[src/rtl/dom_pkg.sv]
// Shared constants for the DOM fresh-randomness sources: LFSR geometry,
// feedback taps, zero-seed substitute and the generator state encoding.
package dom_pkg;

    localparam int LFSR_W = 64;

    // Taps for x^64 + x^63 + x^61 + x^60 + 1
    localparam int TAP_A = 63;
    localparam int TAP_B = 62;
    localparam int TAP_C = 60;
    localparam int TAP_D = 59;

    localparam logic [LFSR_W-1:0] ZERO_SEED_SUB = 64'h1;

    typedef enum logic [1:0] {
        ST_UNSEEDED  = 2'd0,
        ST_WARMUP    = 2'd1,
        ST_RUN       = 2'd2,
        ST_EXHAUSTED = 2'd3
    } dom_state_e;

endpackage

[src/rtl/lfsr_advance.sv]
// Combinational unroll of STEPS Fibonacci LFSR shifts; reused by any
// randomness source that needs several fresh bits per cycle.
module lfsr_advance
    import dom_pkg::*;
#(
    parameter int STEPS = 5
) (
    input  logic [LFSR_W-1:0] i_s,
    output logic [LFSR_W-1:0] o_s
);

    logic [LFSR_W-1:0] w_s;

    always_comb begin
        w_s = i_s;
        for (int k = 0; k < STEPS; k++) begin
            w_s = {w_s[LFSR_W-2:0], w_s[TAP_A] ^ w_s[TAP_B] ^ w_s[TAP_C] ^ w_s[TAP_D]};
        end
        o_s = w_s;
    end

endmodule

[src/rtl/dom_rand_gen.sv]
// Fresh-mask generator for the masked Ascon S-box DOM AND gates: seeded
// LFSR with warm-up and a bounded number of words per seed.
//
// state        | meaning
// -------------+---------------------------------------------------------
// ST_UNSEEDED  | no seed since reset; no output, reseed requested
// ST_WARMUP    | advancing once per cycle to decorrelate from the seed
// ST_RUN       | z valid; one advance per accepted word
// ST_EXHAUSTED | word budget spent; holds until the next seed
module dom_rand_gen
    import dom_pkg::*;
#(
    parameter int Z_WIDTH         = 5,
    parameter int WARMUP_CYCLES   = 16,
    parameter int RESEED_INTERVAL = 1024,
    parameter int CNT_W           = 11
) (
    input  logic               clk,
    input  logic               rst,
    input  logic [LFSR_W-1:0]  seed,
    input  logic               seed_valid,
    output logic               seed_ready,
    output logic [Z_WIDTH-1:0] z,
    output logic               z_valid,
    input  logic               z_ready,
    output logic               reseed_req
);

    localparam logic [CNT_W-1:0] WARM_LD = CNT_W'(WARMUP_CYCLES);
    localparam logic [CNT_W-1:0] RUN_LD  = CNT_W'(RESEED_INTERVAL);
    localparam logic [CNT_W-1:0] CNT_ONE = CNT_W'(1);

    dom_state_e        r_state;
    logic [LFSR_W-1:0] r_s;
    logic [CNT_W-1:0]  r_cnt;
    logic [LFSR_W-1:0] w_s_adv;
    logic [LFSR_W-1:0] w_seed_ld;
    logic              w_seed_hs;

    lfsr_advance #(.STEPS(Z_WIDTH)) u_adv (
        .i_s (r_s),
        .o_s (w_s_adv)
    );

    assign seed_ready = 1'b1;
    assign w_seed_hs  = seed_valid & seed_ready;
    assign w_seed_ld  = (seed == '0) ? ZERO_SEED_SUB : seed;

    // Outputs decode registered state only; no input reaches z or z_valid.
    assign z          = r_s[Z_WIDTH-1:0];
    assign z_valid    = (r_state == ST_RUN);
    assign reseed_req = (r_state == ST_UNSEEDED) || (r_state == ST_EXHAUSTED);

    // r_cnt is a down-counter: remaining warm-up advances, then remaining words.
    always_ff @(posedge clk or negedge rst) begin
        if (!rst) begin
            r_state <= ST_UNSEEDED;
            r_s     <= '0;
            r_cnt   <= '0;
        end else if (w_seed_hs) begin
            // A concurrently accepted z word is simply dropped with the old seed.
            r_s <= w_seed_ld;
            if (WARMUP_CYCLES == 0) begin
                r_state <= ST_RUN;
                r_cnt   <= RUN_LD;
            end else begin
                r_state <= ST_WARMUP;
                r_cnt   <= WARM_LD;
            end
        end else begin
            case (r_state)
                ST_WARMUP: begin
                    r_s   <= w_s_adv;
                    r_cnt <= r_cnt - CNT_ONE;
                    if (r_cnt == CNT_ONE) begin
                        r_state <= ST_RUN;
                        r_cnt   <= RUN_LD;
                    end
                end
                ST_RUN: begin
                    if (z_ready) begin
                        r_s   <= w_s_adv;
                        r_cnt <= r_cnt - CNT_ONE;
                        if (r_cnt == CNT_ONE) begin
                            r_state <= ST_EXHAUSTED;
                        end
                    end
                end
                default: ;
            endcase
        end
    end

endmodule

[config.mk]
export PLATFORM = ihp-sg13g2
export DESIGN_NAME = dom_rand_gen
export DESIGN_NICKNAME = d
export VERILOG_FILES = /design/src/rtl/dom_pkg.sv /design/src/rtl/lfsr_advance.sv /design/src/rtl/dom_rand_gen.sv
export SDC_FILE = /design/constraint.sdc
export NUM_CORES = 1
export LEC_CHECK = 0
export BUFFER_PORTS_ARGS = -buffer_cell sg13g2_buf_2
export CORE_MARGIN = 20
export CORE_UTILIZATION = 35
export CTS_BUF_LIST = sg13g2_buf_16
export DETAILED_ROUTE_END_ITERATION = 7
export HOLD_SLACK_MARGIN = 0.08
export PLACE_DENSITY = 0.66
export SYNTH_ARGS = -nofsm -noshare
export SYNTH_HDL_FRONTEND = slang
export SYNTH_SLANG_ARGS = --single-unit
[constraint.sdc]
create_clock -name clk -period 1.2 [get_ports clk]
set_clock_uncertainty 0.2 [all_clocks]
set_input_delay 0.18 -clock clk [delete_from_list [all_inputs] [get_ports clk]]
set_output_delay 0.18 -clock clk [all_outputs]
set_load 0.02 [all_outputs]
==> reports/qor.csv <==
stage,metric,value,unit
timing,fmaxAchievable,795,MHz
clock_network,cts.sinks,77,
power,seqPwrFrac,48.3,%
finish,multiInputGateArea,2520,um2
global_route,grt_first_pass_wirelength,26200,um
yosys,synth_compound_area_share,15.0,%
global_route,use_metal3,10.3,%
timing,setup_viol,57,
finish,syn2layout_area_growth,53.9,%
place,dpl_cell_area,8510,um2
clock_network,cts_htree_levels,4,
route,antenna_left,0,
yosys,synth_xor_area_share,3.56,%
timing,rsz0062_at_grt,yes,
global_route,antenna_found_initial,0,
clock_network,cts_buffers,17,
clock_network,clock_latency,220,ps
yosys,synth_comb_area_leader,simple AND/OR/NAND/NOR gates,
min_path,hold_class,register to register,
power,leakagePower,623,nW
clock_network,cts_buffer_depth,2,
route,remaining_drc_errors,0,
global_route,grt_util_metal4,0,%
worst_setup_path,startpoint_type,register,
power,p_int,6.76,mW
finish,mostFrequentLayoutCells,"buf_1 (103), buf_2 (87), dfrbpq_1 (75)",
power,p_sw_share,19.7,%
finish,final_area,10700,um2
place,dp_hpwl,12300,um
floorplanning,io_pins,76,
yosys,yosysSeqAreaShare,54.5,%
run_status,violations,"fanout limit, setup timing",
power,power_switching,1.66,mW
worst_setup_path,cpPeakStageDelay,200,ps
global_route,grt_util_metal2,18.7,%
run_status,status,"complete, but fails checks",
finish,drive_gt1_share,23.5,%
timing,period_minus_slack,1260,ps
yosys,syn_inst,392,
place,place_ws,-174,ps
finish,fin_nets,731,
power,clockPowerShare,34.4,%
yosys,synth_nets,460,
global_route,grt_pass1_vias,4033,
worst_setup_path,path_class,register to register,
yosys,yosys_warnings,1,
route,wl_per_cell,25.3,um
yosys,syn_area,6930,um2
floorplanning,rows,36,
floorplanning,start_util,36.3,%
timing,fin_ws,-58.5,ps
floorplanning,dieHeight,181,um
yosys,ys_top_cells_by_area,"dfrbpq_1 (54%), a221oi_1 (12%), nor2_1 (6.6%)",
yosys,yosysTopAreaCell,dfrbpq_1,
global_route,grt_busiest_layer,Metal2,
route,finalWirelength,16800,um
timing,worstMarginPinSlew,262,ps
yosys,synth.area.mux_share,0.786,%
power,powerDensity,791,nW/um2
route,drt_pre_antenna_iters,4,
yosys,yosysTopAreaCellShare,54.5,%
worst_setup_path,crit_required,1050,ps
floorplanning,die_w,181,um
timing,max_slew_margin,89.6,%
timing,drv_fanout,1,
place,place_congestion,0.522,
clock_network,path_clk_slew,20,ps
finish,layout_commonest_cell,buf_1,
finish,seq_area,3780,um2
worst_setup_path,crit_path_cell_trace,nand2b_1 > and3_2 > nor2_2 > buf_8 > buf_16 > a221oi_1,
route,drtIter0Drc,202,
worst_setup_path,worstSetupEndpointType,register,
job,maxCapViolations,0,
route,vias,3742,
floorplanning,taps,0,
global_route,gr-total-overflow,0,
global_route,globalRouteTotalUtil,7.02,%
timing,final.setup.tns,-1070,ps
yosys,synth-simple-area-share,16.5,%
power,irDropWorstVdd,12.5,mV
yosys,syn_avg_cell_area,17.7,um2
yosys,yosysUniqueCellTypes,34,
finish,n_fill_cell,1012,
timing,fin_crit_sh,105,%
timing,final-max-slew-violation-count,0,
floorplanning,fp.coreArea,19100,um2
clock_network,cts_root_buf,buf_16,
place,io_buffers,74,
worst_setup_path,r2r_setup_slack,-60,ps
clock_network,cts_tree,done,
global_route,grt_start_max_net_pins,17,
worst_setup_path,cp.arrival,1110,ps
floorplanning,dieArea,32600,um2
route,via_per_inst,5.64,
worst_setup_path,slowest_stage,and3_2,
yosys,synth_seq_cells,77,
timing,hold_viol_final,0,
worst_setup_path,path_max_fanout,8,
finish,antenna_cells,0,
power,combPwrFrac,17.2,%
## repair_timing
item / CTS / global route
endpoints found under the setup margin: 73 / 81
hold endpoints to repair: 68 / 0
setup buffers: 6 / 5
resized for setup: 20 / 14
gates cloned: 0 / 0
hold buffers: 65 / 0
pin swaps: 11 / 12
## cells by family after synthesis
family,Yosys count
other,1
XOR/XNOR,17
flip-flops,77
buffers and inverters,91
AO/OA/AOI/OAI,81
multiplexers,3
AND/OR/NAND/NOR,122
## cells in the mapped netlist
library cell   count
dfrbpq_1          77
nor2_1            63
inv_1             59
a221oi_1          55
nor4_1            17
xnor2_1           15
buf_1             14
o21ai_1           14
a21oi_1           11
buf_4              8
nand2b_1           8
buf_2              6
nor4_2             6
or2_1              5
nand2_1            4
nand4_1            4
mux2_1             3
or3_1              3
buf_8              2
nor2b_1            2
or4_2              2
xor2_1             2
a21oi_2            1
and2_1             1
and2_2             1
and3_1             1
dlygate4sd2_1      1
inv_2              1
nand3b_1           1
nor2_2             1
nor2b_2            1
nor3_1             1
or3_2              1
tiehi              1
## registers in the layout (all words and copies together), names as in the netlist
name     cells
r_s         64
r_cnt       11
r_state      2
## worst max-delay path: cells and delay by family (launching register included)
family          cells  cell delay, ps
compound gates      1             150
buf+inv             2             190
simple gates        3             380
flops               1             190
## path summary, 6_finish.rpt
check | from | endpoint | cells after the start
setup / recovery | r_state[1] | r_s[42] | 6
hold / removal | r_s[50] | r_s[55] | 2
setup reg to reg | r_state[1] | r_s[42] | 6
hold reg to reg | r_s[50] | r_s[55] | 2
max in group asynchronous | rst | r_s[16] | 4
min in group asynchronous | rst | r_s[62] | 2
## power groups by stage
stage,combinational [mW],sequential (mW),clock [mW]
4_1_cts,1.41,4.08,2.93
3_3_place_gp,1.19,4.09,0
3_5_place_dp,1.21,4.10,0
5_1_grt,1.59,4.10,3.03
6_report,1.45,4.07,2.90
2_1_floorplan,0.750,4.06,0
## area by class of cell
| class | count | area share, % |
|---|---|---|
| timing repair buffer | 283 | 30.4 |
| sequential | 77 | 35.4 |
| clock buffer | 17 | 7.23 |
| clock inverter | 3 | 0.153 |
| multi-input combinational | 223 | 23.6 |
| inverter | 60 | 3.08 |
| tie | 1 | 0.0681 |
## layer usage
metal,routed length [um],share of wire (%)
Metal3,6830,41
Metal2,9630,57
Metal4,326,1.9
Metal5,0,0
## per-stage QoR
stage / utilization [%] / total power, mW / cells / hold WS [ps]
4_1_cts: 55.3 / 8.42 / 661 / 95.6
2_1_floorplan: - / 4.81 / 392 / 68.2
5_1_grt: 55.9 / 8.72 / 664 / 101
3_5_place_dp: 44.6 / 5.31 / 570 / 88.8
3_3_place_gp: 44.6 / 5.28 / 570 / 85.7
6_report: 55.9 / 8.43 / 664 / 98.6
Power figures use the tool's default switching activity.
